The PDK used here is ASAP7 with modified .lib files: the timing, capacitance and power values were changed, while the .lef, .gds and wire RC files are unchanged. All results below are for the modified .lib, and differ from what the original PDK gives.

--- src/rtl/hazard_override_sequencer.sv ---
// Hazard override sequencer: turns stall/flush requests into pipeline stall/flush
// commands. It escalates long stalls to flushes, times out unacknowledged flushes and
// enforces a cooldown after each flush.
module hazard_override_sequencer #(
    parameter int STALL_MAX       = 16,
    parameter int FLUSH_TIMEOUT   = 32,
    parameter int COOLDOWN_CYCLES = 8
) (
    input  logic        clk,
    input  logic        rst,
    input  logic        override_flush_sig,
    input  logic        override_stall_sig,
    input  logic [1:0]  hazard_detected_level,
    input  logic        flush_ack,
    output logic        pipeline_stall,
    output logic        pipeline_flush,
    output logic [1:0]  seq_state,
    output logic [1:0]  active_level,
    output logic [15:0] flush_count,
    output logic [7:0]  escalation_count,
    output logic        flush_timeout_err,
    output logic        seq_busy
);

    typedef enum logic [1:0] {
        IDLE     = 2'd0,
        STALL    = 2'd1,
        FLUSH    = 2'd2,
        COOLDOWN = 2'd3
    } state_t;

    localparam logic [7:0] STALL_LAST = 8'(STALL_MAX - 1);
    localparam logic [7:0] FLUSH_LAST = 8'(FLUSH_TIMEOUT - 1);
    localparam logic [7:0] COOL_LAST  = 8'(COOLDOWN_CYCLES - 1);

    state_t      state_q, state_d;
    logic [7:0]  stall_cnt_q, stall_cnt_d;
    logic [7:0]  flush_timer_q, flush_timer_d;
    logic [7:0]  cool_cnt_q, cool_cnt_d;
    logic [1:0]  level_q, level_d;
    logic [15:0] flush_count_q, flush_count_d;
    logic [7:0]  esc_count_q, esc_count_d;
    logic        err_q, err_d;
    logic        stall_q, flush_q, busy_q;

    always_comb begin
        state_d       = state_q;
        stall_cnt_d   = stall_cnt_q;
        flush_timer_d = flush_timer_q;
        cool_cnt_d    = cool_cnt_q;
        level_d       = level_q;
        flush_count_d = flush_count_q;
        esc_count_d   = esc_count_q;
        err_d         = err_q;

        case (state_q)
            IDLE: begin
                if (override_flush_sig)      state_d = FLUSH;
                else if (override_stall_sig) state_d = STALL;
            end
            STALL: begin
                if (override_flush_sig) begin
                    state_d = FLUSH;
                end else if (!override_stall_sig) begin
                    state_d = IDLE;
                end else if (stall_cnt_q == STALL_LAST) begin
                    state_d = FLUSH;
                    if (esc_count_q != 8'hFF) esc_count_d = esc_count_q + 8'd1;
                end else begin
                    stall_cnt_d = stall_cnt_q + 8'd1;
                end
            end
            FLUSH: begin
                // Requests are ignored here; only ack or timeout leave FLUSH.
                if (flush_ack) begin
                    state_d = COOLDOWN;
                end else if (flush_timer_q == FLUSH_LAST) begin
                    state_d = COOLDOWN;
                    err_d   = 1'b1;
                end else begin
                    flush_timer_d = flush_timer_q + 8'd1;
                end
            end
            COOLDOWN: begin
                if (override_flush_sig && hazard_detected_level == 2'b11) begin
                    state_d = FLUSH;
                end else if (cool_cnt_q == COOL_LAST) begin
                    state_d = IDLE;
                end else begin
                    cool_cnt_d = cool_cnt_q + 8'd1;
                end
            end
            default: state_d = IDLE;
        endcase

        // No state has a self-transition that counts as a re-entry, so a change of state is an entry.
        if (state_d != state_q) begin
            case (state_d)
                IDLE: level_d = 2'd0;
                STALL: begin
                    stall_cnt_d = 8'd0;
                    level_d     = hazard_detected_level;
                end
                FLUSH: begin
                    flush_timer_d = 8'd0;
                    level_d       = hazard_detected_level;
                    if (flush_count_q != 16'hFFFF) flush_count_d = flush_count_q + 16'd1;
                end
                COOLDOWN: cool_cnt_d = 8'd0;
                default: ;
            endcase
        end
    end

    always_ff @(posedge clk or posedge rst) begin
        if (rst) begin
            state_q       <= IDLE;
            stall_cnt_q   <= 8'd0;
            flush_timer_q <= 8'd0;
            cool_cnt_q    <= 8'd0;
            level_q       <= 2'd0;
            flush_count_q <= 16'd0;
            esc_count_q   <= 8'd0;
            err_q         <= 1'b0;
            stall_q       <= 1'b0;
            flush_q       <= 1'b0;
            busy_q        <= 1'b0;
        end else begin
            state_q       <= state_d;
            stall_cnt_q   <= stall_cnt_d;
            flush_timer_q <= flush_timer_d;
            cool_cnt_q    <= cool_cnt_d;
            level_q       <= level_d;
            flush_count_q <= flush_count_d;
            esc_count_q   <= esc_count_d;
            err_q         <= err_d;
            stall_q       <= (state_d == STALL);
            flush_q       <= (state_d == FLUSH);
            busy_q        <= (state_d != IDLE);
        end
    end

    assign pipeline_stall    = stall_q;
    assign pipeline_flush    = flush_q;
    assign seq_state         = state_q;
    assign active_level      = level_q;
    assign flush_count       = flush_count_q;
    assign escalation_count  = esc_count_q;
    assign flush_timeout_err = err_q;
    assign seq_busy          = busy_q;

endmodule

--- config.mk ---
export PLATFORM = asap7
export DESIGN_NAME = hazard_override_sequencer
export DESIGN_NICKNAME = d
export VERILOG_FILES = /design/src/rtl/hazard_override_sequencer.sv
export SDC_FILE = /design/constraint.sdc
export NUM_CORES = 1
export LEC_CHECK = 0
export ABC_AREA = 1
export BUFFER_PORTS_ARGS = -buffer_cell BUFx2_ASAP7_75t_R
export CAP_MARGIN = 15
export CORE_MARGIN = 0.75
export CORE_UTILIZATION = 45
export CORNER = TC
export CTS_BUF_LIST = BUFx2_ASAP7_75t_R
export DETAILED_ROUTE_END_ITERATION = 8
export HOLD_SLACK_MARGIN = 12.0
export PLACE_DENSITY = 0.71
export SLEW_MARGIN = 40
export SYNTH_ARGS = -nofsm -noshare
export SYNTH_HDL_FRONTEND = slang
export SYNTH_SLANG_ARGS = --single-unit
export TC_NLDM_LIB_FILES = /design/modified/asap7sc7p5t_AO_RVT_TT_nldm_211120.lib /design/modified/asap7sc7p5t_INVBUF_RVT_TT_nldm_220122.lib /design/modified/asap7sc7p5t_OA_RVT_TT_nldm_211120.lib /design/modified/asap7sc7p5t_SIMPLE_RVT_TT_nldm_211120.lib /design/modified/asap7sc7p5t_SEQ_RVT_TT_nldm_220123.lib
--- constraint.sdc ---
# times in ps, capacitances in fF
create_clock -name clk -period 580 [get_ports clk]
set_input_delay 116 -clock clk [delete_from_list [all_inputs] [get_ports clk]]
set_output_delay 116 -clock clk [all_outputs]
set_load 3 [all_outputs]
--- asap7_excerpts/config.mk ---
# From asap7/config.mk (excerpt)
# A value set with ?= is a default, which the design's own settings replace.
export DONT_USE_CELLS          = *x1p*_ASAP7* *xp*_ASAP7*
export DONT_USE_CELLS          += SDF* ICG*
export MIN_ROUTING_LAYER       ?= M2
export MIN_CLK_ROUTING_LAYER   ?= M4
export MAX_ROUTING_LAYER       ?= M7
--- asap7_excerpts/tech.lef ---
# From asap7/lef/asap7_tech_1x_201209.lef (excerpt)
LAYER M2
  TYPE ROUTING ;
  DIRECTION HORIZONTAL ;
  WIDTH 0.018 ;
  PITCH 0.045 0.036 ;
END M2
LAYER M3
  TYPE ROUTING ;
  DIRECTION VERTICAL ;
  PITCH 0.036 ;
  WIDTH 0.018 ;
END M3
LAYER M4
  TYPE ROUTING ;
  DIRECTION HORIZONTAL ;
  PITCH 0.048 ;
  WIDTH 0.024 ;
END M4
LAYER M5
  TYPE ROUTING ;
  DIRECTION VERTICAL ;
  PITCH 0.048 ;
  WIDTH 0.024 ;
END M5
LAYER M6
  TYPE ROUTING ;
  DIRECTION HORIZONTAL ;
  PITCH 0.064 ;
  WIDTH 0.032 ;
END M6
LAYER M7
  TYPE ROUTING ;
  DIRECTION VERTICAL ;
  PITCH 0.064 ;
  WIDTH 0.032 ;
  TYPE ROUTING ;
  DIRECTION VERTICAL ;
END M7
# From asap7/lef/asap7sc7p5t_28_R_1x_220121a.lef (excerpt)
SITE asap7sc7p5t
  CLASS CORE ;
  SIZE 0.054 BY 0.270 ;
END asap7sc7p5t
--- asap7_excerpts/setRC.tcl ---
# From asap7/setRC.tcl (excerpt)
# kohm/um and fF/um, for estimates until the routed wires are extracted.
set_layer_rc -layer M2 -resistance 4.62311E-02 -capacitance 1.84542E-01
set_layer_rc -layer M3 -resistance 3.63251E-02 -capacitance 1.53955E-01
set_layer_rc -layer M4 -resistance 2.03083E-02 -capacitance 1.89434E-01
set_layer_rc -layer M5 -resistance 1.93005E-02 -capacitance 1.71593E-01
set_layer_rc -layer M6 -resistance 1.18619E-02 -capacitance 1.76146E-01
set_layer_rc -layer M7 -resistance 1.25311E-02 -capacitance 1.47030E-01
set_wire_rc -signal -resistance 3.23151E-02 -capacitance 1.73323E-01
set_wire_rc -clock -resistance 5.13971E-02 -capacitance 1.44549E-01
--- asap7_excerpts/modified/cells.lib ---
/* modified .lib: these are not the original PDK's values */
/* An excerpt, not the whole library; the values are the modified ones that the flow read. It holds,
   for a selection of cell families, the type with the most instances after synthesis of run 1. It
   also covers part of the worst setup path after layout of run 1. Some of that path's arcs have
   their delay table, with only the index points near the path's slews and loads. Of an arc's
   conditions, only those that set its delay on the path are kept. The other tables are samples, cut
   to their first index points. Units and nominal conditions, the same in each file, are given once.
   Everything else is left out. */
/* /design/modified/asap7sc7p5t_AO_RVT_TT_nldm_211120.lib (modified) */
library (asap7sc7p5t_AO_RVT_TT_nldm_211120) {
  delay_model : table_lookup;
  capacitive_load_unit (1,ff);
  leakage_power_unit : "1pW";
  time_unit : "1ps";
  voltage_unit : "1V";
  input_threshold_pct_fall : 50;
  input_threshold_pct_rise : 50;
  nom_voltage : 0.7;
  output_threshold_pct_fall : 50;
  output_threshold_pct_rise : 50;
  slew_lower_threshold_pct_fall : 10;
  slew_lower_threshold_pct_rise : 10;
  slew_upper_threshold_pct_fall : 90;
  slew_upper_threshold_pct_rise : 90;
  lu_table_template (delay_template_7x7_x1) {
    variable_1 : input_net_transition;
    variable_2 : total_output_net_capacitance;
  }
  cell (AOI21x1_ASAP7_75t_R) {
    area : 0.11664;
    leakage_power () {
      value : 267.883;
    }
    pin (Y) {
      direction : output;
      function : "(!A1 * !B) + (!A2 * !B)";
      timing () {
        related_pin : "A1";
        timing_sense : negative_unate;
        timing_type : combinational;
        cell_rise (delay_template_7x7_x1) {
          index_1 ("5, 10");
          index_2 ("0.36, 0.72");
          values ( \
            "11.5958, 13.7644", \
            "13.3658, 15.5138" \
          );
        }
      }
    }
    pin (A1) {
      direction : input;
      capacitance : 0.867766;
      rise_capacitance : 0.857087;
      fall_capacitance : 0.867766;
    }
    pin (A2) {
      direction : input;
      capacitance : 0.751365;
      rise_capacitance : 0.751365;
      fall_capacitance : 0.750723;
    }
    pin (B) {
      direction : input;
      capacitance : 0.884809;
      rise_capacitance : 0.884809;
      fall_capacitance : 0.883272;
    }
  }
}
/* /design/modified/asap7sc7p5t_INVBUF_RVT_TT_nldm_220122.lib (modified) */
library (asap7sc7p5t_INVBUF_RVT_TT_nldm_211120) {
  lu_table_template (delay_template_7x7_x1) {
    variable_1 : input_net_transition;
    variable_2 : total_output_net_capacitance;
  }
  cell (BUFx2_ASAP7_75t_R) {
    area : 0.0729;
    leakage_power () {
      value : 267.395;
    }
    pin (Y) {
      direction : output;
      function : "A";
    }
    pin (A) {
      direction : input;
      capacitance : 0.59305;
      rise_capacitance : 0.59305;
      fall_capacitance : 0.592995;
    }
  }
  cell (BUFx6f_ASAP7_75t_R) {
    area : 0.1458;
    pin (Y) {
      direction : output;
      function : "A";
      timing () {
        related_pin : "A";
        timing_sense : positive_unate;
        timing_type : combinational;
        cell_rise (delay_template_7x7_x1) {
          index_1 ("40, 80, 160, 320");
          index_2 ("5.76, 11.52");
          values ( \
            "33.7165, 39.033", \
            "42.2891, 47.6981", \
            "53.6942, 59.3786", \
            "68.2838, 74.573" \
          );
        }
      }
    }
    pin (A) {
      direction : input;
      capacitance : 1.33519;
      rise_capacitance : 1.33388;
      fall_capacitance : 1.33519;
    }
  }
  cell (INVx1_ASAP7_75t_R) {
    area : 0.04374;
    leakage_power () {
      value : 62.9253;
    }
    pin (Y) {
      direction : output;
      function : "!A";
    }
    pin (A) {
      direction : input;
      capacitance : 0.595131;
      rise_capacitance : 0.595131;
      fall_capacitance : 0.594861;
    }
  }
  cell (INVx8_ASAP7_75t_R) {
    area : 0.1458;
    pin (Y) {
      direction : output;
      function : "!A";
      timing () {
        related_pin : "A";
        timing_sense : negative_unate;
        timing_type : combinational;
        cell_rise (delay_template_7x7_x1) {
          index_1 ("80, 160, 320");
          index_2 ("5.76, 11.52");
          values ( \
            "34.6982, 46.8535", \
            "46.68, 63.553", \
            "63.4948, 86.6883" \
          );
        }
      }
    }
    pin (A) {
      direction : input;
      capacitance : 4.42615;
      rise_capacitance : 4.42615;
      fall_capacitance : 4.42356;
    }
  }
}
/* /design/modified/asap7sc7p5t_OA_RVT_TT_nldm_211120.lib (modified) */
library (asap7sc7p5t_OA_RVT_TT_nldm_211120) {
  lu_table_template (delay_template_7x7_x1) {
    variable_1 : input_net_transition;
    variable_2 : total_output_net_capacitance;
  }
  power_lut_template (power_template_7x7_x1) {
    variable_1 : input_transition_time;
    variable_2 : total_output_net_capacitance;
  }
  cell (OAI21x1_ASAP7_75t_R) {
    area : 0.11664;
    leakage_power () {
      value : 327.799;
    }
    pin (Y) {
      direction : output;
      function : "(!A1 * !A2) + (!B)";
      timing () {
        related_pin : "B";
        timing_sense : negative_unate;
        timing_type : combinational;
        when : "(!A1 * A2)";
        cell_fall (delay_template_7x7_x1) {
          index_1 ("10, 20, 40, 80");
          index_2 ("2.88, 5.76");
          values ( \
            "14.4916, 21.9816", \
            "17.4357, 24.809", \
            "22.5563, 30.9461", \
            "29.6842, 40.6657" \
          );
        }
      }
      internal_power () {
        related_pin : "B";
        when : "(!A1 * A2)";
        rise_power (power_template_7x7_x1) {
          index_1 ("5, 10, 20");
          index_2 ("0.72, 1.44");
          values ( \
            "0.299214, 0.302428", \
            "0.290499, 0.296319", \
            "0.286711, 0.288412" \
          );
        }
      }
    }
    pin (A1) {
      direction : input;
      capacitance : 0.923292;
      rise_capacitance : 0.923292;
      fall_capacitance : 0.910552;
    }
    pin (A2) {
      direction : input;
      capacitance : 0.790573;
      rise_capacitance : 0.790573;
      fall_capacitance : 0.79051;
    }
    pin (B) {
      direction : input;
      capacitance : 1.03807;
      rise_capacitance : 1.0363;
      fall_capacitance : 1.03807;
    }
  }
}
/* /design/modified/asap7sc7p5t_SIMPLE_RVT_TT_nldm_211120.lib (modified) */
library (asap7sc7p5t_SIMPLE_RVT_TT_nldm_211120) {
  lu_table_template (delay_template_7x7_x1) {
    variable_1 : input_net_transition;
    variable_2 : total_output_net_capacitance;
  }
  power_lut_template (power_template_7x7_x1) {
    variable_1 : input_transition_time;
    variable_2 : total_output_net_capacitance;
  }
  cell (AND3x1_ASAP7_75t_R) {
    area : 0.08748;
    leakage_power () {
      value : 166.254;
    }
    pin (Y) {
      direction : output;
      function : "(A * B * C)";
      timing () {
        related_pin : "A";
        timing_sense : positive_unate;
        timing_type : combinational;
        cell_rise (delay_template_7x7_x1) {
          index_1 ("5, 10");
          index_2 ("0.72, 1.44");
          values ( \
            "35.0451, 41.097", \
            "37.1184, 43.2459" \
          );
        }
      }
    }
    pin (A) {
      direction : input;
      capacitance : 0.507189;
      rise_capacitance : 0.506628;
      fall_capacitance : 0.507189;
    }
    pin (B) {
      direction : input;
      capacitance : 0.475593;
      rise_capacitance : 0.475593;
      fall_capacitance : 0.465347;
    }
    pin (C) {
      direction : input;
      capacitance : 0.474969;
      rise_capacitance : 0.474969;
      fall_capacitance : 0.463778;
    }
  }
  cell (NAND2x1_ASAP7_75t_R) {
    area : 0.08748;
    leakage_power () {
      value : 189.77;
    }
    pin (Y) {
      direction : output;
      function : "(!A) + (!B)";
      timing () {
        related_pin : "A";
        timing_sense : negative_unate;
        timing_type : combinational;
        cell_rise (delay_template_7x7_x1) {
          index_1 ("20, 40, 80");
          index_2 ("0.72, 1.44, 2.88, 5.76, 11.52");
          values ( \
            "14.6482, 17.4417, 22.8669, 33.5336, 54.7619", \
            "19.8383, 23.5479, 29.895, 40.6611, 61.6558", \
            "27.1478, 32.4082, 40.8755, 54.2626, 75.913" \
          );
        }
      }
      internal_power () {
        related_pin : "B";
        rise_power (power_template_7x7_x1) {
          index_1 ("5, 10, 20");
          index_2 ("0.72, 1.44, 2.88");
          values ( \
            "0.126032, 0.131045, 0.135106", \
            "0.121074, 0.125002, 0.129545", \
            "0.116169, 0.119157, 0.123685" \
          );
        }
      }
    }
    pin (A) {
      direction : input;
      capacitance : 1.01989;
      rise_capacitance : 1.01989;
      fall_capacitance : 0.98259;
    }
    pin (B) {
      direction : input;
      capacitance : 1.02004;
      rise_capacitance : 1.01851;
      fall_capacitance : 1.02004;
    }
  }
  cell (NOR2x1_ASAP7_75t_R) {
    area : 0.08748;
    leakage_power () {
      value : 139.507;
    }
    pin (Y) {
      direction : output;
      function : "(!A * !B)";
    }
    pin (A) {
      direction : input;
      capacitance : 1.06144;
      rise_capacitance : 1.02157;
      fall_capacitance : 1.06144;
    }
    pin (B) {
      direction : input;
      capacitance : 1.07821;
      rise_capacitance : 1.07821;
      fall_capacitance : 1.07559;
    }
  }
  cell (NOR2x2_ASAP7_75t_R) {
    area : 0.1458;
    pin (Y) {
      direction : output;
      function : "(!A * !B)";
      timing () {
        related_pin : "B";
        timing_sense : negative_unate;
        timing_type : combinational;
        cell_rise (delay_template_7x7_x1) {
          index_1 ("20, 40");
          index_2 ("1.44, 2.88, 5.76");
          values ( \
            "17.0266, 21.9337, 29.8491", \
            "21.6771, 28.0791, 38.2901" \
          );
        }
      }
    }
    pin (A) {
      direction : input;
      capacitance : 2.04664;
      rise_capacitance : 1.9744;
      fall_capacitance : 2.04664;
    }
    pin (B) {
      direction : input;
      capacitance : 2.17388;
      rise_capacitance : 2.17388;
      fall_capacitance : 2.16613;
    }
  }
  cell (OR3x1_ASAP7_75t_R) {
    area : 0.08748;
    leakage_power () {
      value : 164.973;
    }
    pin (Y) {
      direction : output;
      function : "(A) + (B) + (C)";
      timing () {
        related_pin : "A";
        timing_sense : positive_unate;
        timing_type : combinational;
        cell_rise (delay_template_7x7_x1) {
          index_1 ("5, 10");
          index_2 ("0.72, 1.44");
          values ( \
            "15.1674, 18.6561", \
            "17.0777, 20.5598" \
          );
        }
      }
    }
    pin (A) {
      direction : input;
      capacitance : 0.567849;
      rise_capacitance : 0.567849;
      fall_capacitance : 0.565836;
    }
    pin (B) {
      direction : input;
      capacitance : 0.53094;
      rise_capacitance : 0.520073;
      fall_capacitance : 0.53094;
    }
    pin (C) {
      direction : input;
      capacitance : 0.531214;
      rise_capacitance : 0.519334;
      fall_capacitance : 0.531214;
    }
  }
  cell (TIEHIx1_ASAP7_75t_R) {
    area : 0.04374;
    leakage_power () {
      value : 1.31525;
    }
    pin (H) {
      direction : output;
      function : "1";
    }
  }
  cell (XOR2x2_ASAP7_75t_R) {
    area : 0.16038;
    leakage_power () {
      value : 469.018;
    }
    pin (Y) {
      direction : output;
      function : "(A * !B) + (!A * B)";
      timing () {
        related_pin : "A";
        timing_sense : positive_unate;
        timing_type : combinational;
        when : "!B";
        cell_rise (delay_template_7x7_x1) {
          index_1 ("5, 10");
          index_2 ("1.44, 2.88");
          values ( \
            "37.6276, 44.0091", \
            "39.5981, 45.9752" \
          );
        }
      }
    }
    pin (A) {
      direction : input;
      capacitance : 0.681419;
      rise_capacitance : 0.620969;
      fall_capacitance : 0.681419;
    }
    pin (B) {
      direction : input;
      capacitance : 0.719303;
      rise_capacitance : 0.719303;
      fall_capacitance : 0.713609;
    }
  }
}
/* /design/modified/asap7sc7p5t_SEQ_RVT_TT_nldm_220123.lib (modified) */
library (asap7sc7p5t_SEQ_RVT_TT_nldm_220123) {
  lu_table_template (delay_template_7x7) {
    variable_1 : input_net_transition;
    variable_2 : total_output_net_capacitance;
  }
  power_lut_template (passive_power_template_7x1) {
    variable_1 : input_transition_time;
  }
  cell (DFFASRHQNx1_ASAP7_75t_R) {
    area : 0.37908;
    leakage_power () {
      value : 605.966;
    }
    pin (QN) {
      direction : output;
      function : "IQN";
      timing () {
        related_pin : "CLK";
        timing_sense : non_unate;
        timing_type : rising_edge;
        cell_fall (delay_template_7x7) {
          index_1 ("40, 80");
          index_2 ("5.76, 11.52");
          values ( \
            "92.3235, 114.176", \
            "100.63, 122.487" \
          );
        }
      }
    }
    pin (CLK) {
      direction : input;
      capacitance : 0.41198;
      rise_capacitance : 0.41198;
      fall_capacitance : 0.410375;
      internal_power () {
        when : "(!D * !RESETN * !SETN * !QN)";
        rise_power (passive_power_template_7x1) {
          index_1 ("5, 10");
          values ( \
            "0.216281, 0.213927" \
          );
        }
      }
    }
    pin (D) {
      direction : input;
      capacitance : 0.499894;
      rise_capacitance : 0.499894;
      fall_capacitance : 0.497292;
    }
    pin (RESETN) {
      direction : input;
      capacitance : 0.658413;
      rise_capacitance : 0.658413;
      fall_capacitance : 0.656218;
    }
    pin (SETN) {
      direction : input;
      capacitance : 0.960711;
      rise_capacitance : 0.958744;
      fall_capacitance : 0.960711;
    }
    ff (IQN,IQNN) {
      clear : "!SETN";
      clocked_on : "CLK";
      next_state : "!D";
      preset : "!RESETN";
    }
  }
}
# results with the modified .lib
### Yosys cells after proc, flatten, opt, wreduce, memory -nomap -nowiden

Cells that the tools add are included.

* flip-flop bits (word level): 56
* input bits: 7
* output and inout bits: 32
* logic and storage cells: 68

* add/sub/neg operators: 5
* equality and inequality tests: 13
* mux-type cells: 27
* bitwise operators: 2
* reductions and logical operators: 10

Operators by type and width (number)
* $mux 8: 16
* $add 8x1->8 const B: 4
* $mux 2: 9
* $add 16x1->16 const B: 1
* $ne 16x16->1 const B: 1
* $eq 2x2->1 const B: 5
* $eq 8x3->1 const B: 1
* $eq 8x4->1 const B: 1
* $eq 8x5->1 const B: 1
* $ne 8x8->1 const B: 1
* $pmux 2 s4: 1
* $reduce_and 3->1: 2
* $reduce_and 5->1: 1
* $eq 2x1->1 const B: 2
* $logic_not 2->1: 2
* $pmux 2 s2: 1
* $reduce_bool 2->1: 2
* $ne 2x2->1: 1
* $not 1->1: 2
* $reduce_and 2->1: 1
* $reduce_or 2->1: 1
* $logic_and 1x1->1: 1

### Longest topological paths before layout

Gate-level depths: netlist of run 1.

* depth after elaboration: 9
* gate-level depth with buffers: 13

### Worst setup path after synthesis of run 1

OpenSTA, ideal clock, no wires.

* path kind: input -> register
* start: input port override_flush_sig
* end: register flush_count_q[9], in the netlist flush_count[9]
* library setup time: 21.7 ps
* arrival time: 372.4 ps
* path slack: 185.9 ps
* stages on the path: 11
* path buffers: 1
* cell sequence: INVx1 -> NAND2x1 -> NOR2x2 -> NAND2x2 -> NAND2x1 -> OAI21x1 -> AOI21x1 -> NOR2x2 -> NAND2x2 -> BUFx12f -> OAI21x1

* word-level cells in the longest chain between the ends: 5
* elaborated cells between the ends (all ways): 8
* those cells by class: eq/ne (2); mux (4); reduce/logical (2)

Ends and longest elaborated chain
* start, declared: RTL line 11 `input logic override_flush_sig,`
* $logic_and 1x1->1: RTL line 85 `if (override_flush_sig && hazard_detected_level == 2'b11) begin`
* $mux 2: RTL line 85
* $pmux 2 s4 *: RTL line 56 `case (state_q)`
* $ne 2x2->1 / $eq 2x2->1 (equally long branches): RTL line 97, 98
* $reduce_and 3->1 (no source line) *
* end signal, assigned: RTL line 134 `flush_count_q <= flush_count_d;`
* end, declared: RTL line 41 `logic [15:0] flush_count_q, flush_count_d;`

Mark *: on every way between the ends. The rest lies on a longest branch, timed or not.
A chain may end at the register's enable or synchronous reset.

### Worst setup path after layout of run 1

* start: register state_q[0], in the netlist seq_state[0]
* end: register flush_count_q[0], in the netlist flush_count[0]

* word-level cells in the longest chain between the ends: 6
* elaborated cells between the ends (all ways): 17
* those cells by class: eq/ne (5); mux (10); reduce/logical (2)

Ends and longest elaborated chain
* start, declared: RTL line 36 `state_t state_q, state_d;`
* start signal, assigned: RTL line 129 `state_q <= state_d;`
* $mux 2: RTL line 66 `end else if (stall_cnt_q == STALL_LAST) begin`
* $mux 2: RTL line 64 `end else if (!override_stall_sig) begin`
* $mux 2: RTL line 62 `if (override_flush_sig) begin`
* $pmux 2 s4 *: RTL line 56
* net state_d[0]: RTL line 36
* $ne 2x2->1 / $eq 2x2->1 (equally long branches): RTL line 97, 98
* $reduce_and 3->1 (no source line) *

Mark *: on every way through the listed nets, which the timed path passes. The rest lies on a longest branch.

### Cells and area after synthesis of run 1, for the excerpt's cell types

Instances and area
* OAI21x1: number 59, area 6.882 um^2
* DFFASRHQNx1: number 56, area 21.228 um^2
* INVx1: number 52, area 2.274 um^2
* NAND2x1: number 44, area 3.849 um^2
* NOR2x1: number 25, area 2.187 um^2
* XOR2x2: number 15, area 2.406 um^2
* OR3x1: number 11, area 0.962 um^2
* AND3x1: number 9, area 0.787 um^2
* BUFx2: number 7, area 0.510 um^2
* NOR2x2: number 5, area 0.729 um^2
* AOI21x1: number 5, area 0.583 um^2
* INVx8: number 2, area 0.292 um^2
* BUFx6f: number 1, area 0.146 um^2
* TIEHIx1: number 1, area 0.044 um^2
* types not in the excerpt (19): number 73, area 8.573 um^2
* total: number 365, area 51.453 um^2

### Worst setup path after layout of run 1, arc by arc

Loads are pin plus wire capacitance. Wire resistance can move a delay away from a plain table lookup.

* path kind: register -> register
* launch clock arrival: 74.2 ps

Arcs
* DFFASRHQNx1: pins CLK to QN, edge in and out rise to fall, wire delay to the input 0.0 ps, slew at the input 56.2 ps, load capacitance 9.53 fF, cell delay 109.5 ps
* INVx8: pins A to Y, edge in and out fall to rise, wire delay to the input 0.7 ps, slew at the input 85.8 ps, load capacitance 7.28 fF, cell delay 38.4 ps
* OAI21x1: pins B to Y, edge in and out rise to fall, wire delay to the input 1.7 ps, slew at the input 47.2 ps, load capacitance 3.28 fF, cell delay 25.0 ps
* NOR2x2: pins B to Y, edge in and out fall to rise, wire delay to the input 0.3 ps, slew at the input 29.9 ps, load capacitance 2.40 fF, cell delay 23.0 ps
* OAI21x1: pins B to Y, edge in and out rise to fall, wire delay to the input 0.2 ps, slew at the input 31.6 ps, load capacitance 2.88 fF, cell delay 20.3 ps
* NAND2x1: pins A to Y, edge in and out fall to rise, wire delay to the input 0.2 ps, slew at the input 24.5 ps, load capacitance 0.84 fF, cell delay 16.3 ps
* OAI21x1: pins A2 to Y, edge in and out rise to fall, wire delay to the input 0.1 ps, slew at the input 16.2 ps, load capacitance 5.57 fF, cell delay 21.8 ps
* NAND2x1: pins B to Y, edge in and out fall to rise, wire delay to the input 0.6 ps, slew at the input 40.6 ps, load capacitance 2.61 fF, cell delay 26.6 ps
* OAI21x1: pins A2 to Y, edge in and out rise to fall, wire delay to the input 0.1 ps, slew at the input 50.2 ps, load capacitance 1.90 fF, cell delay 17.9 ps
* NAND2x1: pins A to Y, edge in and out fall to rise, wire delay to the input 0.1 ps, slew at the input 26.0 ps, load capacitance 10.82 fF, cell delay 53.2 ps
* BUFx6f: pins A to Y, edge in and out rise to rise, wire delay to the input 1.6 ps, slew at the input 99.0 ps, load capacitance 11.27 fF, cell delay 49.8 ps
* OAI21x1: pins A1 to Y, edge in and out rise to fall, wire delay to the input 0.3 ps, slew at the input 29.3 ps, load capacitance 1.13 fF, cell delay 11.9 ps
* NAND2x1: pins A to Y, edge in and out fall to rise, wire delay to the input 0.1 ps, slew at the input 22.5 ps, load capacitance 0.60 fF, cell delay 14.8 ps

* arrival time: 508.4 ps
* required time: 636.4 ps
* path slack: 127.9 ps

# results with the modified .lib
==> results of run 1 <==
-- cell usage after synthesis --
cell type and instances:
OA211x2 5, AND3x1 9, OA21x2 13, OR3x1 11, AOI21x1 5, NAND3x1 10, BUFx2 7, OR4x1 2
XOR2x2 15, NAND2x1 44, NOR2x1 25, OR2x4 1, BUFx12f 1, TIEHIx1 1, INVx2 9, OAI21x1 59
INVx1 52, BUFx3 4, DFFASRHQNx1 56, NAND2x2 4, OR2x2 4, BUFx6f 1, NOR3x1 5, AND2x4 2
INVx3 1, INVx8 2, BUFx8 1, AOI211x1 1, AO21x1 4, NOR2x2 5, AND2x2 4, XNOR2x2 1
NAND3x2 1
-- placed cells by master (no fill, tap or decap), types with 2 or more instances in the layout --
cell / netlist / final
OA21x2: 13 / 13
NAND3x1: 10 / 10
OR2x2: 4 / 4
DFFASRHQNx1: 56 / 56
AND3x1: 9 / 9
AND2x4: 2 / 2
NAND2x1: 44 / 44
BUFx2: 7 / 44
OR3x1: 11 / 11
NAND2x2: 4 / 4
NOR3x1: 5 / 5
NOR2x1: 25 / 25
INVx1: 52 / 52
OAI21x1: 59 / 59
TIEHIx1: 1 / 56
INVx8: 2 / 2
NOR2x2: 5 / 5
INVx2: 9 / 10
BUFx3: 4 / 2
OR4x1: 2 / 2
AOI21x1: 5 / 5
XOR2x2: 15 / 15
AND2x2: 4 / 4
OA211x2: 5 / 5
AO21x1: 4 / 4
-- metrics by stage --
step / area (um^2) / hold WS, ps / setup WS [ps] / std cells
final: 58.36 / 52.79 / 127.9 / 533
after global routing: 58.36 / 52.17 / 109.3 / 533
after detailed placement: 57.80 / 54.46 / 81.79 / 525
after CTS: 58.36 / 52.69 / 129.3 / 533
after floorplan: 53.86 / 51.70 / 185.9 / 420
after global placement: 57.80 / 53.99 / 87.03 / 525
-- sequential cells by signal (all words and copies together), names as in the netlist --
name / flops
flush_count: 16
cool_cnt_q: 8
escalation_count: 8
flush_timer_q: 8
stall_cnt_q: 8
active_level: 2
seq_state: 2
flush_timeout_err: 1
pipeline_flush: 1
pipeline_stall: 1
seq_busy: 1
-- layer usage --
layer	vias up	share of wire, %	global-route usage (%)
M1	1269	-	-
M2	1787	40	15.32
M3	109	51	13.70
M4	31	6.0	1.712
M5	2	3.2	1.911
M6	0	0	0
M7	-	0	0
-- worst max-delay path: stages, from the launching register on --
cell	delay [ps]
DFFASRHQNx1	110
INVx8	38
OAI21x1	25
NOR2x2	23
OAI21x1	20
NAND2x1	16
OAI21x1	22
NAND2x1	27
OAI21x1	18
NAND2x1	53
BUFx6f	50
OAI21x1	12
NAND2x1	15
-- kinds of logic after synthesis --
family                 Yosys count  synth area share (%)
AO/OA/AOI/OAI                   87                 19.24
XOR/XNOR                        16                 4.987
buffers and inverters           78                 8.954
flip-flops                      56                 41.26
other                            1               0.08501
AND/OR/NAND/NOR                127                 25.47
-- power groups by stage --
stage          Clock (mW)  Combinational [mW]  Sequential (mW)
6_report           0.0413               0.156            0.128
3_5_place_dp            0               0.157            0.131
3_3_place_gp            0               0.155            0.130
5_1_grt            0.0457               0.166            0.130
4_1_cts            0.0430               0.157            0.128
2_1_floorplan           0               0.143            0.127
-- worst max-delay path by stage --
stage | start | endpoint | slack (ps) | cells past startpoint
2_1_floorplan | override_flush_sig | flush_count[9] | 186 | 11
3_3_place_gp | override_flush_sig | flush_count[11] | 87 | 11
3_5_place_dp | override_flush_sig | flush_count[0] | 82 | 11
4_1_cts | seq_state[0] | flush_count[0] | 129 | 12
5_1_grt | seq_state[0] | flush_count[0] | 109 | 12
6_report | seq_state[0] | flush_count[0] | 128 | 12
-- layout make-up --
| cell class | count | area (um^2) | area share (%) |
|---|---|---|---|
| Tie cell | 56 | 2.449 | 4.197 |
| Clock inverter | 2 | 0.1312 | 0.2248 |
| Sequential cell | 56 | 21.23 | 36.37 |
| Timing Repair Buffer | 41 | 3.091 | 5.296 |
| Inverter | 64 | 3.178 | 5.446 |
| Multi-Input combinational cell | 230 | 25.57 | 43.82 |
| Clock buffer | 6 | 0.4374 | 0.7494 |
| Tap cell | 78 | 2.274 | 3.897 |
==> results.md, run 1 <==
- Bufs on Longest Clock Path: 2
- Antenna viol nets, final: 0
- DIE HEIGHT: 12.19 um
- HPWL Detailed: 608.6 um
- Routed wire length: 778 um
- Switching share of power: 49.73%
- Synth top area share: 41.26%
- Post-DR vias/cell: 6.000
- Crit start category: flip-flop
- CTS root buf: BUFx2
- RePlAce Congestion: 0.5460
- DR WL/cell: 1.460 um
- RSZ-0062 raised after global routing: no
- Max-slew headroom: 51.17%
- Synth Cell Area: 51.45 um^2
- Clock power share: 12.7%
- Hold endpoint: flush_count[15]
- # DRC: 0
- Leakage: 84.45 nW
- Worst vdd ir: 1964 uV
- Seq/Total Area, Yosys: 41.26%
- Final Net Count: 461
- I/O pins: 39
- Pwr dens: 5570 nW/um^2
- Later-pin clock latency in the skew report: 75 ps
- Worst-Margin Slew: 156.3 ps
- Switching power: 161.6 uW
- Post-synthesis cell type count: 33
- H-Tree Depth: 2
- Antenna fix cells: 0
- Clock sinks: 56
- Area leader, netlist: DFFASRHQNx1
- Setup Fix Bufs, Post-CTS: 0
- Share of cells above drive strength 1: 25.49%
- Routed wl M3: 394 um
- Ranking of synthesized cells by area: DFFASRHQNx1, OAI21x1, NAND2x1
- Final worst path period share: 77.94%
- Grt ovf: 0
- Initial Util: 45.93%
- FF-to-FF End: flush_count[0]
- TritonCTS clock tree: built
- Num CTS Buffers: 5
- Synth Area per Inst: 0.1410 um^2
- Max Clk Rate: 2.212 GHz
- Seq pwr share: 39.4%
- Maxcap violations: 0
- Worst Path Required: 636 ps
- Ys Warns: 1
- First-pass GRT wire length: 1334 um
- 1st-iter DRT viols: 65
- Reg2reg start: seq_state[0]
- M2 Wirelength: 310 um
- Via count: 3198
- Final core occ: 52.10%
- Hold buffer count at cts: 0
- Drt pass-1 iters: 3
- Final min period: 452.1 ps
- Comb pwr share: 47.9%
- CP Class: flip-flop to flip-flop
- R2R depth: 12
- Hold Startpoint: flush_count[15]
- Largest net degree at the start of global routing: 42
- Fin. max-slew vios: 0
- Final Hold Fails: 0
- Die W: 12.19 um
- Arr. time, crit path: 508 ps
- P_int: 163.3 uW
- Row Count: 39
- Total chip power: 325.1 uW
- Reg2Reg Setup Slack: 128 ps
- Area Growth Syn to Fin: 13.43%
- M4 wire len: 47 um
- Die area: 148.6 um^2
- # setup viols final: 0
- Synthesized instance count: 365
- Setup total negative slack: 0 ps
- Crit end category: flip-flop
- Resized cells post-CTS: 0
- Vias in the first global route: 3031
- Fillcell total: 582
- Worst hold path depth: 1
- Crit Path Max Fanout: 11
- Fin Clk Skew: 7.845 ps
- Hold Crit Class: flip-flop to flip-flop
- Reg clk slew, reported paths: 56 ps
- Status: complete, no violations
- Core footprint: 112.0 um^2
- Register bit total from synthesis: 56
- PortBufs: 38
- Gr usage total: 6.679%
Note: power is estimated with default switching activity, not from simulation.
==> inputs of run 2 (changes only) <==
- PLACE_DENSITY: 0.71 -> 0.74
- clock period: 580 -> 414 ps (I/O delays scaled with it)
# results with the modified .lib
==> results.md, run 2 (same netlist as run 1, synthesis figures left out) <==
- Status: complete, no violations (unchanged)
- TritonCTS clock tree: built (unchanged)
- Core footprint: 112.0 um^2 (unchanged)
- Crit Path Max Fanout: 9 (was 11)
- Seq pwr share: 38.5% (was 39.4%)
- First-pass GRT wire length: 1404 um (was 1334 um)
- Hold buffer count at cts: 0 (unchanged)
- PortBufs: 38 (unchanged)
- Max-slew headroom: 53.26% (was 51.17%)
- Routed wire length: 824 um (was 778 um)
- Crit start category: flip-flop (unchanged)
- Most common cell after layout, fill and taps aside: OAI21x1 (unchanged)
- Leakage: 87.07 nW (was 84.45 nW)
- Max Clk Rate: 2.563 GHz (was 2.212 GHz)
- DP Worst Slack: 16.68 ps (was 81.79 ps)
- 1st-iter DRT viols: 46 (was 65)
- Clock sinks: 56 (unchanged)
- Final Hold Fails: 0 (unchanged)
- Resized cells post-CTS: 0 (unchanged)
- Final worst path period share: 94.26% (was 77.94%)
- Antenna fix cells: 0 (unchanged)
- Largest net degree at the start of global routing: 37 (was 42)
- Fillcell total: 594 (was 582)
- Setup Fix Bufs, Post-CTS: 0 (unchanged)
- RSZ-0062 raised after global routing: no (unchanged)
- Fin Clk Skew: 9.618 ps (was 7.845 ps)
- Share of cells above drive strength 1: 26.41% (was 25.49%)
- DIE HEIGHT: 12.19 um (unchanged)
- Area Growth Syn to Fin: 14.68% (was 13.43%)
- Pwr dens: 7768 nW/um^2 (was 5570 nW/um^2)
- Bufs on Longest Clock Path: 2 (unchanged)
- Worst vdd ir: 2704 uV (was 1964 uV)
- Initial Util: 45.93% (unchanged)
- Num CTS Buffers: 5 (unchanged)
- HPWL Detailed: 647.6 um (was 608.6 um)
- Max FFs per register: 16 (unchanged)
- Fin. max-slew vios: 0 (unchanged)
- Crit end category: flip-flop (unchanged)
- I/O pins: 39 (unchanged)
- Gr usage total: 7.076% (was 6.679%)
- Die W: 12.19 um (unchanged)
- Final core occ: 52.67% (was 52.10%)
- Final min period: 390.2 ps (was 452.1 ps)
- # DRC: 0 (unchanged)
- Die area: 148.6 um^2 (unchanged)
- Post-DR vias/cell: 6.065 (was 6.000)
- Commonest non-fill, non-tap cells in the layout: OAI21x1, DFFASRHQNx1, TIEHIx1 (unchanged)
- Comb pwr share: 49.8% (was 47.9%)
- Final Net Count: 469 (was 461)
- Antenna viol nets, final: 0 (unchanged)
- Arr. time, crit path: 459 ps (was 508 ps)
- Final instance area: 59.01 um^2 (was 58.36 um^2)
- Post-Layout Cell Count: 540 (was 533)
- Via count: 3275 (was 3198)
- Vias in the first global route: 3202 (was 3031)
- P_int: 231.3 uW (was 163.3 uW)
- Later-pin clock latency in the skew report: 75 ps (about the same)
- Row Count: 39 (unchanged)
- DR WL/cell: 1.526 um (was 1.460 um)
- CTS root buf: BUFx2 (unchanged)
- Hold Crit Class: primary input to flip-flop (was flip-flop to flip-flop)
- Cells after DPL: 533 (was 525)
- Drt pass-1 iters: 3 (unchanged)
- # setup viols final: 0 (unchanged)
- Setup ws final: 23.77 ps (was 127.9 ps)
- Clock power share: 11.7% (was 12.7%)
- Reg clk slew, reported paths: 52 ps (was 56 ps)
- Setup total negative slack: 0 ps (unchanged)
- Worst Path Required: 483 ps (was 636 ps)
- RePlAce Congestion: 0.5583 (was 0.5460)
- H-Tree Depth: 2 (unchanged)
- Switching power: 227.0 uW (was 161.6 uW)
- Dpl cell area: 58.55 um^2 (was 57.80 um^2)
- Grt ovf: 0 (unchanged)
- Maxcap violations: 0 (unchanged)
- Worst-Margin Slew: 149.6 ps (was 156.3 ps)
- Switching share of power: 49.53% (was 49.73%)
- CP Class: flip-flop to flip-flop (unchanged)
==> run 2: changes by cell type in the layout (fill, tap and decap cells not counted) <==
cell    delta
BUFx2      -1
INVx4      -1
BUFx6f     +1
INVx1      +1
BUFx3      +7
==> run 2: final timing paths <==
| kind | cells past startpoint | slack (ps) | endpoint | start |
|---|---|---|---|---|
| min in group asynchronous | 2 | 43 | escalation_count[3] | rst |
| max reg2reg | 8 | 24 | escalation_count[5] | seq_state[1] |
| min | 3 | 27 | active_level[0] | hazard_detected_level[0] |
| max in group asynchronous | 3 | 255 | flush_count[4] | rst |
| min reg2reg | 1 | 52 | flush_count[15] | flush_count[15] |
| max | 8 | 24 | escalation_count[5] | seq_state[1] |
==> run 2: stage by stage <==
stage                     power [mW]  hold WS (ps)
after floorplan               0.3782         51.70
after global placement        0.4069         53.09
after detailed placement      0.4108         53.79
after CTS                     0.4633         23.51
after global routing          0.4831         19.82
final                         0.4584         26.67
==> run 2: routing by layer <==
| layer | share of wire, % | routed length [um] | vias up | global-route usage (%) |
|---|---|---|---|---|
| M6 | 0 | 0 | 0 | 0 |
| M1 | - | - | 1284 | - |
| M2 | 38 | 309 | 1832 | 15.48 |
| M7 | 0 | 0 | - | 0 |
| M3 | 53 | 438 | 130 | 15.20 |
| M5 | 3.0 | 25 | 0 | 1.911 |
| M4 | 6.2 | 51 | 29 | 1.819 |
==> run 2: final cells by class <==
type                            count  area (um^2)  share of cell area [%]
Sequential cell                    56        21.23                   35.98
Clock buffer                        5       0.3645                  0.6177
Clock inverter                      2      0.08748                  0.1483
Multi-Input combinational cell    230        25.57                   43.34
Timing Repair Buffer               49        3.849                   6.523
Inverter                           64        3.178                   5.387
Tap cell                           78        2.274                   3.855
Tie cell                           56        2.449                   4.151
==> run 2: critical path: stages (launching register included) <==
cell         delay (ps)
DFFASRHQNx1         122
INVx8                29
OR3x1                39
OR3x1                42
INVx1                30
OAI21x1              35
BUFx3                46
NOR3x1               22
NOR2x1               18
==> run 2: power by group through the flow <==
stage | clock network, mW | logic (mW) | registers, mW
after floorplan | 0 | 0.200 | 0.178
after CTS | 0.0559 | 0.230 | 0.177
final | 0.0537 | 0.228 | 0.177
after global routing | 0.0603 | 0.244 | 0.179
after detailed placement | 0 | 0.230 | 0.181
after global placement | 0 | 0.227 | 0.180
==> inputs of run 3 (changes only) <==
- ABC_AREA: 1 -> default
- CORE_MARGIN: 0.75 -> default
- GPL_TIMING_DRIVEN: default -> 0
# results with the modified .lib
==> results.md, run 3 <==
- Reg2reg start: cool_cnt_q[4] (was seq_state[1])
- Critical Path Start: cool_cnt_q[4] (was seq_state[1])
- Largest net degree at the start of global routing: 24 (was 37)
- Area Growth Syn to Fin: 22.56% (was 14.68%)
- Top delay family on crit path: simple AND/OR/NAND/NOR gates (was flip-flops)
- DIE HEIGHT: 12.05 um (was 12.19 um)
- TritonCTS clock tree: built (unchanged)
- Via count: 3151 (was 3275)
- Post-DR vias/cell: 6.227 (was 6.065)
- Die area: 145.1 um^2 (was 148.6 um^2)
- Ys async rst share: 100.0% (unchanged)
- Total chip power: 478.4 uW (was 458.4 uW)
- Pwr dens: 8592 nW/um^2 (was 7768 nW/um^2)
- Share of cells above drive strength 1: 31.34% (was 26.41%)
- RePlAce Congestion: 0.5511 (was 0.5583)
- CTS root buf: BUFx2 (unchanged)
- Hold buffer count at cts: 0 (unchanged)
- Reg clk slew, reported paths: 58 ps (was 52 ps)
- PortBufs: 38 (unchanged)
- Cells after DPL: 480 (was 533)
- Leakage: 81.31 nW (was 87.07 nW)
- Num CTS Buffers: 5 (unchanged)
- Fin Hold WS: 20.61 ps (was 26.67 ps)
- Worst Path Required: 469 ps (was 483 ps)
- Slowest cell on crit path: AND4x2 (was DFFASRHQNx1)
- Antenna viol nets, final: 0 (unchanged)
- Synthesized-area fraction occupied by and/or/nand/nor cells: 25.42% (was 25.47%)
- Gr usage total: 6.504% (was 7.076%)
- Cells along the critical path: AND4x1 -> AND4x2 -> AO32x1 -> OR4x1 -> BUFx6f -> BUFx12f -> OR2x6 -> AND4x2 (was INVx8 -> OR3x1 -> OR3x1 -> INVx1 -> OAI21x1 -> BUFx3 -> NOR3x1 -> NOR2x1)
- Post-synthesis cell type count: 32 (was 33)
- Fin Clk Skew: 8.086 ps (was 9.618 ps)
- Crit start category: flip-flop (unchanged)
- CP Class: flip-flop to flip-flop (unchanged)
- M2 Track Usage GR: 14.60% (was 15.48%)
- Compound-Gate Fraction of Synth Area: 10.37% (was 19.24%)
- Status: complete, but fails checks (was complete, no violations)
- Area leader, netlist: DFFASRHQNx1 (unchanged)
- RSZ-0062 raised after global routing: yes (was no)
- Bufs on Longest Clock Path: 2 (unchanged)
- Synth top cells by count: DFFASRHQNx1, INVx1, OR3x1 (was OAI21x1, DFFASRHQNx1, INVx1)
- Final Hold Fails: 0 (unchanged)
- H-Tree Depth: 2 (unchanged)
- Row Count: 36 (was 39)
- Worst vdd ir: 2792 uV (was 2704 uV)
- Commonest non-fill, non-tap cells in the layout: DFFASRHQNx1, TIEHIx1, BUFx2 (was OAI21x1, DFFASRHQNx1, TIEHIx1)
- Arr. time, crit path: 491 ps (was 459 ps)
- I/O pins: 39 (unchanged)
- Register bit total from synthesis: 56 (unchanged)
- Final min period: 436.8 ps (was 390.2 ps)
- Antenna fix cells: 0 (unchanged)
- Fin. max-slew vios: 0 (unchanged)
- Final Net Count: 441 (was 469)
- R2R depth: 8 (unchanged)
- Synth Area per Inst: 0.1451 um^2 (was 0.1410 um^2)
- Post-Layout Cell Count: 506 (was 540)
- CP Depth: 8 (unchanged)
- 1st-iter DRT viols: 69 (was 46)
- Failing checks: setup timing
- Synth top area share: 46.73% (was 41.26%)
- Synthesized instance count: 313 (was 365)
- Grt ovf: 0 (unchanged)
- Later-pin clock latency in the skew report: 74 ps (was 75 ps)
- GR Util M3: 13.54% (was 15.20%)
- Die W: 12.05 um (was 12.19 um)
- HPWL Detailed: 553 um (was 647.6 um)
- Largest family of logic cells by synthesized area: simple AND/OR/NAND/NOR gates (unchanged)
- Routed wire length: 769 um (was 824 um)
- Max FFs per register: 16 (unchanged)
- Adder-Cell Fraction of Synth Area: 0% (unchanged)
- Core footprint: 97.10 um^2 (was 112.0 um^2)
- Ranking of synthesized cells by area: DFFASRHQNx1, OR3x1, XNOR2x1 (was DFFASRHQNx1, OAI21x1, NAND2x1)
- Maxcap violations: 0 (unchanged)
- Setup ws final: -22.75 ps (was 23.77 ps)
- Most common cell in the netlist: DFFASRHQNx1 (was OAI21x1)
- Worst-Margin Slew: 68.45 ps (was 149.6 ps)
- Max incr delay on CP: 78 ps (was 122 ps)
- First-pass GRT wire length: 1284 um (was 1404 um)
- DP Worst Slack: -52.08 ps (was 16.68 ps)
- Max Clk Rate: 2.290 GHz (was 2.563 GHz)
- Final core occ: 57.34% (was 52.67%)
- Final worst path period share: 105.5% (was 94.26%)
- Synth Flop Type: DFFASRHQNx1 (unchanged)
- Synth Cell Area: 45.43 um^2 (was 51.45 um^2)
- XOR/XNOR share of the synthesized area: 8.569% (was 4.987%)
- Most Crowded Layer GR: M2 (unchanged)
- # setup viols final: 20 (was 0)
- Vias in the first global route: 2838 (was 3202)
- # DRC: 0 (unchanged)
- Max-slew headroom: 78.61% (was 53.26%)
- DR WL/cell: 1.520 um (was 1.526 um)
- M4 Use GR: 1.819% (about the same)
- Cell repeated most along the worst path: AND4x2 (was OR3x1)
- Crit end category: flip-flop (unchanged)
- Clock sinks: 56 (unchanged)
- Ys Warns: 1 (unchanged)
- Crit Path Max Fanout: 6 (was 9)
- Sum of buffers and inverters on the critical path: 2 (was 3)
- Hold Crit Class: primary input to async pin (was primary input to flip-flop)
- Seq/Total Area, Yosys: 46.73% (was 41.26%)
- Initial Util: 46.79% (was 45.93%)
- Drt pass-1 iters: 4 (was 3)
## run 3: cell types whose count changed in the layout (fill, tap and decap cells not counted), sizes merged, moves of 17 or more
cell	change
BUF	+29
NAND2	-31
NOR2	-25
OAI21	-48
OR3	+17
OR4	+17
XNOR2	+19
## run 3: cells by family after synthesis
logic type	count (synthesis)
buffers and inverters	72
xor gates and xnor gates	23
AOI/OAI and AO/OA	40
other	1
DFF	56
and+or+nand+nor	121
## run 3: final timing paths
| check | to | slack (ps) |
|---|---|---|
| hold / removal | escalation_count[3] | 21 |
| setup reg to reg | flush_timer_q[5] | -23 |
| hold reg to reg | flush_timeout_err | 53 |
| min in group clk | active_level[1] | 47 |
| max in group asynchronous | cool_cnt_q[7] | 268 |
| setup / recovery | flush_timer_q[5] | -23 |
## run 3: routing by layer
metal	wire, um	share of wire, %	up-vias
M7	0	0	-
M6	0	0	0
M5	20	2.6	0
M4	52	6.8	24
M3	395	51	146
M2	301	39	1767
M1	-	-	1214
## run 3: power by group
| group | switching (mW) | internal, mW |
|---|---|---|
| Sequential | 0.0291 | 0.137 |
| Combinational | 0.140 | 0.114 |
| Clock | 0.0469 | 0.0110 |
## run 3: what timing repair did
action | 4_1_cts | 5_1_grt
resized for setup | 3 | 4
pin swaps | 16 | 12
setup buffers | 16 | 7
cloned | 1 | 0
endpoints found under the setup margin | 28 | 31
## run 3: cell type report
cell class | instances | area [um^2]
tie cells | 56 | 2.449
well taps | 72 | 2.100
clock buffers | 5 | 0.3645
fillers | 528 | 41.42
repair buffers | 63 | 5.307
inverters | 53 | 2.406
clock inverters | 2 | 0.1458
multi-input cells | 184 | 20.22
plain buffers | 15 | 1.458
flip-flops and latches | 56 | 21.23
## run 3: through the flow
step                instance area [um^2]  TNS [ps]
floorplan                          47.92    -105.1
global placement                   52.79    -689.8
detailed placement                 53.28    -720.5
CTS                                55.05    -273.1
global route                       55.68    -437.4
finish                             55.68    -221.3
